`config.mk`:
```
export PLATFORM = asap7
export DESIGN_NAME = down_counter_flat
export DESIGN_NICKNAME = d
export VERILOG_FILES = /design/src/rtl/down_counter_if.sv /design/src/rtl/down_counter.sv /design/src/flat_wrapper.sv
export SDC_FILE = /design/constraint.sdc
export NUM_CORES = 1
export LEC_CHECK = 0
export BUFFER_PORTS_ARGS = -buffer_cell BUFx2_ASAP7_75t_R
export CAP_MARGIN = 20
export CORE_AREA = 1.5 1.5 5.6 5.8
export CORNER = TC
export DETAILED_ROUTE_END_ITERATION = 10
export DIE_AREA = 0 0 7.1 7.3
export PLACE_DENSITY_LB_ADDON = 0.08
export SLEW_MARGIN = 40
export SYNTH_ARGS = -nofsm -noshare
export SYNTH_HDL_FRONTEND = slang
export SYNTH_SLANG_ARGS = --single-unit
```
`constraint.sdc`:
```
# times in ps, capacitances in fF
create_clock -name clock -period 230 [get_ports clock]
set_clock_uncertainty 5 [all_clocks]
set_input_delay 11.5 -clock clock [delete_from_list [all_inputs] [get_ports clock]]
set_output_delay 11.5 -clock clock [all_outputs]
set_load 5 [all_outputs]
```
`src/rtl/down_counter_if.sv`:
```
// -----------------------------------------------------------------------------
// down_counter_if
//
// Purpose: groups the control inputs and status outputs of down_counter into a
// single bundle. The clock and the reset stay plain ports on the counter.
//
// Parameters:
//   WIDTH       counter width in bits (>= 2)
//
// Signals:
//   load        load request, sampled on the falling clock edge
//   load_value  value written to q on an accepted load
//   start       start-countdown request
//   stop        abort countdown, q is held
//   enable      count enable while running, low pauses the count
//   q           current count
//   busy        high while counting (RUN)
//   done        one-cycle pulse on reaching terminal count
//   zero        combinational q == 0
//
// Modports:
//   master      controller side: drives requests, observes status
//   slave       counter side: observes requests, drives status
// -----------------------------------------------------------------------------
interface down_counter_if #(
  parameter int unsigned WIDTH = 4
);

  logic             load;
  logic [WIDTH-1:0] load_value;
  logic             start;
  logic             stop;
  logic             enable;
  logic [WIDTH-1:0] q;
  logic             busy;
  logic             done;
  logic             zero;

  modport master (
    output load,
    output load_value,
    output start,
    output stop,
    output enable,
    input  q,
    input  busy,
    input  done,
    input  zero
  );

  modport slave (
    input  load,
    input  load_value,
    input  start,
    input  stop,
    input  enable,
    output q,
    output busy,
    output done,
    output zero
  );

endinterface : down_counter_if

```
`src/rtl/down_counter.sv`:
```
// -----------------------------------------------------------------------------
// down_counter
//
// Purpose: loadable, start/stop-controlled down counter with terminal-count
// detection. A controller loads a count, starts it, and waits for the one-cycle
// done pulse. Intended as an interval timer or event down-counter.
//
// All state updates happen on the FALLING edge of clock. clear is an
// asynchronous, active-high reset.
//
// Parameters:
//   WIDTH       counter width in bits (>= 2), default 4
//
// Ports:
//   clock       clock, state updates on the falling edge
//   clear       asynchronous active-high reset
//   bus         down_counter_if.slave bundle:
//                 load / load_value / start / stop / enable  (inputs)
//                 q / busy / done / zero                     (outputs)
//
// Input priority at each falling edge: stop > load > start.
//
// Optional feature (compile-time macro DOWN_COUNTER_AUTO_RELOAD_EN):
//   When defined, a reload register captures load_value on every accepted
//   load, and DONE re-enters RUN with q = reload value (if non-zero), giving a
//   periodic done tick with period reload + 1 cycles. Only stop or clear
//   leaves the loop. When undefined, DONE always returns to IDLE with q = 0.
// -----------------------------------------------------------------------------
module down_counter #(
  parameter int unsigned WIDTH = 4
) (
  input  logic           clock,
  input  logic           clear,
  down_counter_if.slave  bus
);

  typedef enum logic [1:0] {
    S_IDLE = 2'd0,
    S_RUN  = 2'd1,
    S_DONE = 2'd2
  } state_e;

  localparam logic [WIDTH-1:0] CountOne  = WIDTH'(1);
  localparam logic [WIDTH-1:0] CountZero = '0;

  state_e           state_q, state_d;
  logic [WIDTH-1:0] count_q, count_d;

`ifdef DOWN_COUNTER_AUTO_RELOAD_EN
  logic [WIDTH-1:0] reload_q, reload_d;
`endif

  // ---------------------------------------------------------------------------
  // State and count registers (falling edge, async clear)
  // ---------------------------------------------------------------------------
  // NOTE: sequential state uses non-blocking (<=) so every register samples
  // the pre-edge values of the others, independent of statement order.
  always_ff @(negedge clock or posedge clear) begin
    if (clear) begin
      state_q <= S_IDLE;
      count_q <= CountZero;
    end else begin
      state_q <= state_d;
      count_q <= count_d;
    end
  end

`ifdef DOWN_COUNTER_AUTO_RELOAD_EN
  // NOTE: the reload register is a single control register, not a storage
  // array, so it is reset like any other state; clear must also forget the
  // last reload value so a cleared counter cannot silently restart a loop.
  always_ff @(negedge clock or posedge clear) begin
    if (clear) begin
      reload_q <= CountZero;
    end else begin
      reload_q <= reload_d;
    end
  end
`endif

  // ---------------------------------------------------------------------------
  // Next-state and next-count logic
  // ---------------------------------------------------------------------------
  // NOTE: every variable driven here gets its hold value first, so any path
  // through the case statement that does not assign it cannot infer a latch.
  always_comb begin
    state_d = state_q;
    count_d = count_q;
`ifdef DOWN_COUNTER_AUTO_RELOAD_EN
    reload_d = reload_q;
`endif

    unique case (state_q)
      S_IDLE: begin
        // stop has no effect in IDLE, but still masks load and start because
        // it has the highest priority.
        if (!bus.stop) begin
          if (bus.load) begin
            // A simultaneous start is dropped: the load wins.
            count_d = bus.load_value;
`ifdef DOWN_COUNTER_AUTO_RELOAD_EN
            reload_d = bus.load_value;
`endif
          end else if (bus.start) begin
            // Starting from zero skips RUN and pulses done right away.
            state_d = (count_q == CountZero) ? S_DONE : S_RUN;
          end
        end
      end

      S_RUN: begin
        // load and start are ignored while running.
        if (bus.stop) begin
          state_d = S_IDLE;             // abort, q held, no done pulse
        end else if (bus.enable) begin
          count_d = count_q - CountOne;
          // The count never decrements from zero: leaving RUN on the 1 -> 0
          // step is what rules out underflow.
          if (count_q == CountOne) begin
            state_d = S_DONE;
          end
        end
      end

      S_DONE: begin
        // q is already zero here; DONE lasts exactly one cycle.
        state_d = S_IDLE;
        count_d = CountZero;
`ifdef DOWN_COUNTER_AUTO_RELOAD_EN
        if (!bus.stop && (reload_q != CountZero)) begin
          state_d = S_RUN;
          count_d = reload_q;
        end
`endif
      end

      default: begin
        state_d = S_IDLE;
        count_d = CountZero;
      end
    endcase
  end

  // ---------------------------------------------------------------------------
  // Outputs: status decoded straight from state, zero flag straight from q
  // ---------------------------------------------------------------------------
  assign bus.q    = count_q;
  assign bus.busy = (state_q == S_RUN);
  assign bus.done = (state_q == S_DONE);
  assign bus.zero = (count_q == CountZero);

endmodule : down_counter

```
`src/flat_wrapper.sv`:
```
// flat-port wrapper written by rule: the top's interface ports become plain ports
module down_counter_flat 
#(
  parameter int unsigned WIDTH = 4
)
  (clock, clear, bus_load, bus_load_value, bus_start, bus_stop, bus_enable, bus_q, bus_busy, bus_done, bus_zero);
  down_counter_if #(.WIDTH(WIDTH)) bus_i ();
  input  logic clock;
  input  logic clear;
  input wire logic [$bits(bus_i.load)-1:0] bus_load;
  input wire logic [$bits(bus_i.load_value)-1:0] bus_load_value;
  input wire logic [$bits(bus_i.start)-1:0] bus_start;
  input wire logic [$bits(bus_i.stop)-1:0] bus_stop;
  input wire logic [$bits(bus_i.enable)-1:0] bus_enable;
  output wire logic [$bits(bus_i.q)-1:0] bus_q;
  output wire logic [$bits(bus_i.busy)-1:0] bus_busy;
  output wire logic [$bits(bus_i.done)-1:0] bus_done;
  output wire logic [$bits(bus_i.zero)-1:0] bus_zero;
  assign bus_i.load = bus_load;
  assign bus_i.load_value = bus_load_value;
  assign bus_i.start = bus_start;
  assign bus_i.stop = bus_stop;
  assign bus_i.enable = bus_enable;
  assign bus_q = bus_i.q;
  assign bus_busy = bus_i.busy;
  assign bus_done = bus_i.done;
  assign bus_zero = bus_i.zero;
  down_counter #(.WIDTH(WIDTH)) u_core (.clock(clock), .clear(clear), .bus(bus_i));
endmodule
```
==> results of run 1 <==
synth_stat cells, drive strengths merged:
master	number
AND2	6
AND3	2
AND4	3
AND5	1
AO21	2
AO22	1
AO221	2
AO32	2
AO33	1
AOI21	2
AOI22	1
BUF	2
DFFASRHQN	6
INV	11
NAND2	2
NOR2	2
OA21	1
OA211	2
OA31	1
OAI21	2
TIEHI	1
area by class of cell:
| cell class | instances | area share |
|---|---|---|
| multi-input cells | 33 | 0.340 |
| flip-flops and latches | 6 | 0.197 |
| clock inverters | 6 | 0.0227 |
| repair buffers | 34 | 0.277 |
| inverters | 10 | 0.0467 |
| tie cells | 6 | 0.0227 |
| well taps | 30 | 0.0758 |
| clock buffers | 3 | 0.0189 |
routing by layer:
layer | wire length [microns] | GRT usage | vias to the layer above
M2 | 59 | 0.0782 | 342
M1 | - | - | 273
M5 | 14 | 0.0407 | 2
M4 | 18 | 0.0211 | 15
M7 | 0 | 0 | -
M3 | 78 | 0.0738 | 37
M6 | 0 | 0 | 0
sequential cells by signal, summed over array words and instances (netlist names):
name / flops
u_core.state_q: 2
u_core.bus.q: 4
worst min-delay path by stage:
stage	start	end	slack, ps	cells past startpoint
final	clear	u_core.bus.q[2]	83	2
after CTS	clear	u_core.bus.q[2]	84	2
after global placement	u_core.bus.q[2]	u_core.bus.q[2]	84	3
after global routing	clear	u_core.bus.q[2]	82	2
after detailed placement	u_core.bus.q[2]	u_core.bus.q[2]	85	3
after floorplan	u_core.bus.q[0]	u_core.bus.q[0]	81	2
worst max-delay path, cell delays in order, from the launching register on:
cell and delay [ps]:
DFFASRHQNx1 64, INVx2 20, AND2x4 22, BUFx6f 18
power by group:
group / switching (uW) / total, uW / internal [uW]
clock network: 19.0 / 36.8 / 17.8
logic: 119 / 249 / 130
registers: 9.61 / 59.7 / 50.1
total: 148 / 346 / 198
what timing repair did:
action,in CTS,in global routing
endpoints found under the setup margin,7,9
resized for setup,22,2
setup buffers,4,0
pin swaps,2,1
metrics by stage:
step / hold slack (ps) / area (sq um) / power (uW)
detailed placement: 85.1 / 10.2 / 275
floorplan: 80.7 / 7.06 / 208
CTS: 83.9 / 11.5 / 347
global route: 82.4 / 11.5 / 359
global placement: 84.4 / 10.2 / 275
finish: 83.4 / 11.5 / 346
cell families (layout without fill, tap and decap cells):
family / Yosys count / in the layout
compound gates: 17 / 17
buf+inv: 13 / 53
flops: 6 / 6
other cells: 1 / 6
simple gates: 16 / 16
layout by cell type, fill, tap and decap left out:
cell	instances
BUFx3	19
BUFx2	12
INVx1	10
BUFx6f	6
DFFASRHQNx1	6
TIEHIx1	6
AND2x2	5
INVx2	5
AND4x1	3
AND3x1	2
NAND2x1	2
OAI21x1	2
OA211x2	2
AOI21x1	2
AO221x1	2
AO32x1	2
INVx3	1
AND5x2	1
AO21x1	1
AND2x4	1
AOI22x1	1
OA21x2	1
NOR2x1	1
AO21x2	1
OA31x2	1
AO33x2	1
NOR2x2	1
AO22x1	1
==> reports/results.ini, run 1 <==
[run_status]
violations=setup timing
status=finished, violations left

[finish]
finalCoreUtilization=0.704
instances_no_fill=128
ff_latch_area_sq_um=2.27
n_antenna_cell=0
syn_to_final_growth_pct=72.9
fillers=95
multi_input_comb_area_sq_um=3.92
nNetsFinal=110
drive_above_1_share=0.582

[routing]
viasPerCell=5.23
drtIter0Drc=7
totalWireLength_microns=170
ant_nets=0
vias=669
wl_per_cell_microns=1.33
drcViolationCount=0
dr.pass1.iters=3

[clock_network]
ctsHoldBuffers=0
clock_latency_ps=48
clockBufferDepth=2
cts_tree=built
numClockSinks=6
cts_buffers=3
h-tree-depth=1
clkTransAtPathRegs_ps=9
cts-root-buf=BUFx2

[worst_setup_path]
crit_arrival_ps=290
cp.required_ps=214
rr_worst_depth=5
regToRegStartpoint=u_core.state_q[0]
crit_start=u_core.state_q[0]
r2r-end=u_core.bus.q[3]
ff2ff_setup_slack_ps=7
crit_fanout=3
worstSetupPathType=reg2out
cp-start-kind=flip-flop
cp-end-kind=output port
crit_end=bus_busy

[timing]
finalHoldViolations=0
setup_slack_ps=-76.0
maxSlewViolCount=0
setup_viol=7
worst_pin_slew_ps=51.7
rsz0062_at_grt=yes
relSlewSlack=0.838
fin_tns_setup_ps=-467

[place]
dp.cells=117
post-place-ws_ps=-34.7
globalplace.congestion=0.497
hpwl_microns=134
port_buffers=16

[global_routing]
grt_pass1_vias=659
grt_first_pass_wirelength_microns=267
groute.usage.overall=0.0428
grt-ovfl-total=0
grt_start_max_net_pins=10

[pwr]
peakVddDrop_mv=7.25
p_per_area_mw_per_mm2=29900
leakagePower_uw=0.00919

[yosys]
yosys.area_share.simple=0.221
yosys_warnings=1
synth_compound_area_frac=0.323
syn_area_sq_um=6.68
synth_cell_types=24
synth_top_area_share=0.341
ys_top_cells_by_area=DFFASRHQNx1, AND2x2, INVx1
syn_inst=53
synth_comb_area_leader=compound AO/OA/AOI/OAI gates
ys_ff_latch=6
synth_area_per_cell_sq_um=0.126
yosysTopAreaCell=DFFASRHQNx1
synth_xor_area_frac=0
yosys.area_share.adder=0
synth_seq_area_share=0.341

[floorplan]
row_count=15
die_x_microns=7.10
fp.dieH_microns=7.30
io_pins=17
initial_core_util=0.407
die_area_sq_um=51.8
core_sq_um=16.4

[worst_hold_path]
min_path_type=in2async

[flow_run]
maxCapViolations=0

No activity file was read; power rests on OpenSTA's default activity.
==> run 2: changes to the inputs <==
--- a/config.mk
+++ b/config.mk
@@ -9,6 +9,7 @@
 export CAP_MARGIN = 20
 export CORE_AREA = 1.5 1.5 5.6 5.8
 export CORNER = TC
+export CTS_CLUSTER_SIZE = 40
 export DETAILED_ROUTE_END_ITERATION = 10
 export DIE_AREA = 0 0 7.1 7.3
 export PLACE_DENSITY_LB_ADDON = 0.08
@@ -16,3 +17,4 @@
 export SYNTH_ARGS = -nofsm -noshare
 export SYNTH_HDL_FRONTEND = slang
 export SYNTH_SLANG_ARGS = --single-unit
+export TNS_END_PERCENT = 20
==> reports/results.ini, run 2 (same netlist as run 1, synthesis figures left out) <==
[floorplan]
die_area_sq_um=51.8  ; unchanged
fp.dieH_microns=7.30  ; unchanged
die_x_microns=7.10  ; unchanged
io_pins=17  ; unchanged
row_count=15  ; unchanged
initial_core_util=0.407  ; unchanged
core_sq_um=16.4  ; unchanged

[clock_network]
numClockSinks=6  ; unchanged
clockBufferDepth=2  ; unchanged
clkTransAtPathRegs_ps=10  ; about the same
cts_buffers=3  ; unchanged
cts_tree=built
cts-root-buf=BUFx2
ctsHoldBuffers=0  ; unchanged
h-tree-depth=1  ; unchanged
clock_latency_ps=49  ; about the same

[finish]
layout_common_cells=BUFx3, BUFx2, INVx1
n_antenna_cell=0  ; unchanged
largest_reg_flops=4  ; unchanged
final_common_cell=BUFx3
syn_to_final_growth_pct=72.3
nNetsFinal=111  ; +0.91%
finalCoreUtilization=0.701  ; -0.00267
drive_above_1_share=0.566  ; -0.0160

[worst_setup_path]
crit_arrival_ps=285  ; -4 ps
cp-start-kind=flip-flop
crit_fanout=2  ; -1
critPathSlowestCell=DFFASRHQNx1
cp-end-kind=output port
cp.required_ps=214  ; about the same
max_stage_delay_ps=58  ; -7 ps
cp_cell_sequence=AND4x1, BUFx3
worstSetupPathType=reg2out

[timing]
fin_tns_setup_ps=-467  ; +0.0480 ps
setup_viol=7  ; unchanged
relSlewSlack=0.841  ; +0.00267
maxSlewViolCount=0  ; unchanged
setup_slack_ps=-71.9  ; +4.16 ps
finalHoldViolations=0  ; unchanged
worst_pin_slew_ps=50.8  ; -0.853 ps
rsz0062_at_grt=yes

[routing]
totalWireLength_microns=181  ; +6.5%
ant_nets=0  ; unchanged
top_layer=M5
wl_m2_microns=63  ; +6.8%
wl_per_cell_microns=1.40  ; +5.6%
dr_wl_m4_microns=19  ; +5.6%
m3_length_microns=86  ; +10%
dr.pass1.iters=2  ; -1
drcViolationCount=0  ; unchanged
viasPerCell=5.37  ; +2.8%
drtIter0Drc=8  ; +1
vias=693  ; +3.6%

[run_status]
violations=setup timing
status=finished, violations left

[global_routing]
groute.usage.overall=0.0463  ; +0.00356
grt_pass1_vias=729  ; +11%
grt_first_pass_wirelength_microns=295  ; +10%
grt-ovfl-total=0  ; unchanged
grt_start_max_net_pins=8  ; -2

[place]
globalplace.congestion=0.495  ; -0.48%
hpwl_microns=134  ; about the same
port_buffers=16  ; unchanged
post-place-ws_ps=-37.9  ; -3.27 ps

[pwr]
leakagePower_uw=0.00919  ; about the same
peakVddDrop_mv=8.08  ; +12%
p_per_area_mw_per_mm2=30300  ; +1.3%

[flow_run]
maxCapViolations=0  ; unchanged

[worst_hold_path]
min_path_type=in2async

==> run 2: worst paths after layout <==
check                      depth (start not counted)             from  slack, ps                 to
min in group clock                                 3  u_core.bus.q[2]         86    u_core.bus.q[2]
hold reg to reg                                    3  u_core.bus.q[2]         86    u_core.bus.q[2]
setup / recovery                                   2  u_core.bus.q[1]        -72           bus_zero
setup reg to reg                                   6  u_core.bus.q[0]          6  u_core.state_q[1]
max in group asynchronous                          2            clear        122  u_core.state_q[1]
hold / removal                                     2            clear         83    u_core.bus.q[0]
==> run 2: repair_timing <==
action / in CTS / in global routing
hold endpoints to repair: 0 / 0
resized for setup: 21 / 2
setup buffers: 5 / 0
pin swaps: 1 / 0
endpoints found under the setup margin: 8 / 8
==> run 2: layout make-up <==
type                            instances  area, sq um
Fill cell                              95         4.90
Multi-Input combinational cell         33         3.86
Timing Repair Buffer                   35         3.22
Sequential cell                         6         2.27
Tap cell                               30        0.875
Inverter                               10        0.525
Clock inverter                          6        0.262
Tie cell                                6        0.262
Clock buffer                            3        0.219
==> run 2: critical path, delay by kind of cell (launching register included) <==
family	cells	cell delay [ps]
simple gates	1	38
buf+inv	1	26
flops	1	58
==> run 2: layer usage <==
| layer | vias up | GRT usage |
|---|---|---|
| M7 | - | 0 |
| M6 | 0 | 0 |
| M5 | 0 | 0.0356 |
| M4 | 14 | 0.0146 |
| M3 | 40 | 0.0927 |
| M2 | 364 | 0.0847 |
| M1 | 275 | - |
==> run 2: stage by stage <==
step	area [sq um]	power (uW)	instances	hold slack (ps)
after global routing	11.5	362	129	82.4
after global placement	9.99	271	116	84.2
after detailed placement	9.99	270	116	84.8
after CTS	11.3	343	129	84.5
after floorplan	6.95	205	58	80.7
final	11.5	349	129	83.2
==> run 2: power by group <==
group,total [uW],switching (uW),internal (uW)
Sequential,58.6,8.52,50.1
Clock,38.0,20.2,17.8
Combinational,252,121,131
==> run 3: changes to the inputs <==
--- a/constraint.sdc
+++ b/constraint.sdc
@@ -3,4 +3,4 @@
 set_clock_uncertainty 5 [all_clocks]
 set_input_delay 11.5 -clock clock [delete_from_list [all_inputs] [get_ports clock]]
 set_output_delay 11.5 -clock clock [all_outputs]
-set_load 5 [all_outputs]
+set_load 2 [all_outputs]
==> reports/results.ini, run 3 (same netlist as run 1, synthesis figures left out) <==
[run_status]
status=finished, violations left
violations=setup timing

[floorplan]
io_pins=17  ; unchanged
initial_core_util=0.407  ; unchanged
core_sq_um=16.4  ; unchanged
die_x_microns=7.10  ; unchanged
fp.dieH_microns=7.30  ; unchanged
die_area_sq_um=51.8  ; unchanged
row_count=15  ; unchanged

[worst_hold_path]
min_path_type=in2async

[flow_run]
maxCapViolations=0  ; unchanged

[worst_setup_path]
regToRegStartpoint=u_core.bus.q[0]
rr_worst_depth=6  ; unchanged
crit_arrival_ps=286  ; about the same
ff2ff_setup_slack_ps=5  ; about the same
crit_fanout=4  ; +2
cp-end-kind=output port
cp-start-kind=flip-flop
worstSetupPathType=reg2out
r2r-end=u_core.state_q[1]
cp.required_ps=214  ; about the same

[finish]
n_antenna_cell=0  ; unchanged
drive_above_1_share=0.552  ; -0.0136
largest_reg_flops=4  ; unchanged
final_common_cell=BUFx3
nNetsFinal=108  ; -2.7%
layout_common_cells=BUFx3, BUFx2, INVx1
syn_to_final_growth_pct=68.1
fillers=113  ; +19%

[clock_network]
numClockSinks=6  ; unchanged
clkTransAtPathRegs_ps=9  ; about the same
h-tree-depth=1  ; unchanged
cts-root-buf=BUFx2
clockBufferDepth=2  ; unchanged
clock_latency_ps=48  ; about the same
cts_tree=built
ctsHoldBuffers=0  ; unchanged
cts_buffers=3  ; unchanged

[timing]
setup_viol=7  ; unchanged
finalHoldViolations=0  ; unchanged
timing.hold.ws_ps=83.6  ; +0.398 ps
rsz0062_at_grt=yes
maxSlewViolCount=0  ; unchanged
fin_tns_setup_ps=-459  ; +8.20 ps
setup_slack_ps=-72.8  ; -0.941 ps
worst_pin_slew_ps=47.9  ; -2.93 ps
relSlewSlack=0.850  ; +0.00917

[routing]
drcViolationCount=0  ; unchanged
ant_nets=0  ; unchanged
totalWireLength_microns=168  ; -7.2%
viasPerCell=5.15  ; -4.1%
dr.pass1.iters=3  ; +1
drtIter0Drc=12  ; +4
wl_per_cell_microns=1.33  ; -5.0%
vias=649  ; -6.3%

[global_routing]
grt_pass1_vias=651  ; -11%
grt_start_max_net_pins=10  ; +2
grt_first_pass_wirelength_microns=281  ; -4.7%
groute.usage.overall=0.0449  ; -0.00144
grt-ovfl-total=0  ; unchanged

[pwr]
peakVddDrop_mv=7.14  ; -12%
p_per_area_mw_per_mm2=28400  ; -6.3%
leakagePower_uw=0.00866  ; -5.8%

[place]
hpwl_microns=134  ; +0.52%
port_buffers=16  ; unchanged
globalplace.congestion=0.503  ; +1.7%

run 3: changes by cell type in the layout (fill, tap and decap cells not counted):
cell	before	now
INVx3	1	0
INVx2	4	5
BUFx3	21	18
run 3: timing repair:
item,in CTS,in global routing
resized for setup,18,1
setup endpoints to repair,8,10
hold endpoints to repair,0,0
pin swaps,1,3
setup buffers,2,0
run 3: critical path, cell delays in order (launching register included):
cell	delay (ps)
DFFASRHQNx1	63
INVx2	20
AND2x4	23
BUFx6f	16
run 3: stage by stage:
stage	cell area (sq um)	instances	setup WS [ps]	power [uW]	util
floorplan	6.90	58	-34.9	184	-
global placement	9.93	116	-37.0	251	0.605
detailed placement	9.93	116	-37.9	251	0.605
CTS	11.1	126	-72.3	316	0.674
global route	11.2	126	-79.4	332	0.684
finish	11.2	126	-72.8	319	0.684
run 3: cell type report:
cell class	count	area (sq um)	share of cell area
multi-input combinational	33	3.86	0.344
timing repair buffer	32	2.96	0.264
sequential	6	2.27	0.203
tap	30	0.875	0.0779
inverter	10	0.510	0.0455
clock inverter	6	0.262	0.0234
tie	6	0.262	0.0234
clock buffer	3	0.219	0.0195
run 3: worst max-delay path by stage:
stage	depth (start not counted)	startpoint	end
final	3	u_core.state_q[0]	bus_busy
after global routing	3	u_core.state_q[0]	bus_busy
after CTS	3	u_core.state_q[0]	bus_busy
after detailed placement	5	bus_load	u_core.bus.q[2]
after global placement	5	bus_load	u_core.bus.q[2]
after floorplan	2	u_core.bus.q[0]	bus_zero
run 3: report_power, final:
part           switching [uW]  internal, uW
logic                    98.8           124
registers                8.73          50.1
clock network            18.9          17.8
total                     126           192
run 3: per-layer routing:
layer	global-route usage	vias to the layer above	wire length, microns
M7	0	-	0
M6	0	0	0
M5	0.0373	0	11
M4	0.0162	14	11
M3	0.0870	31	83
M2	0.0810	335	61
M1	-	269	-
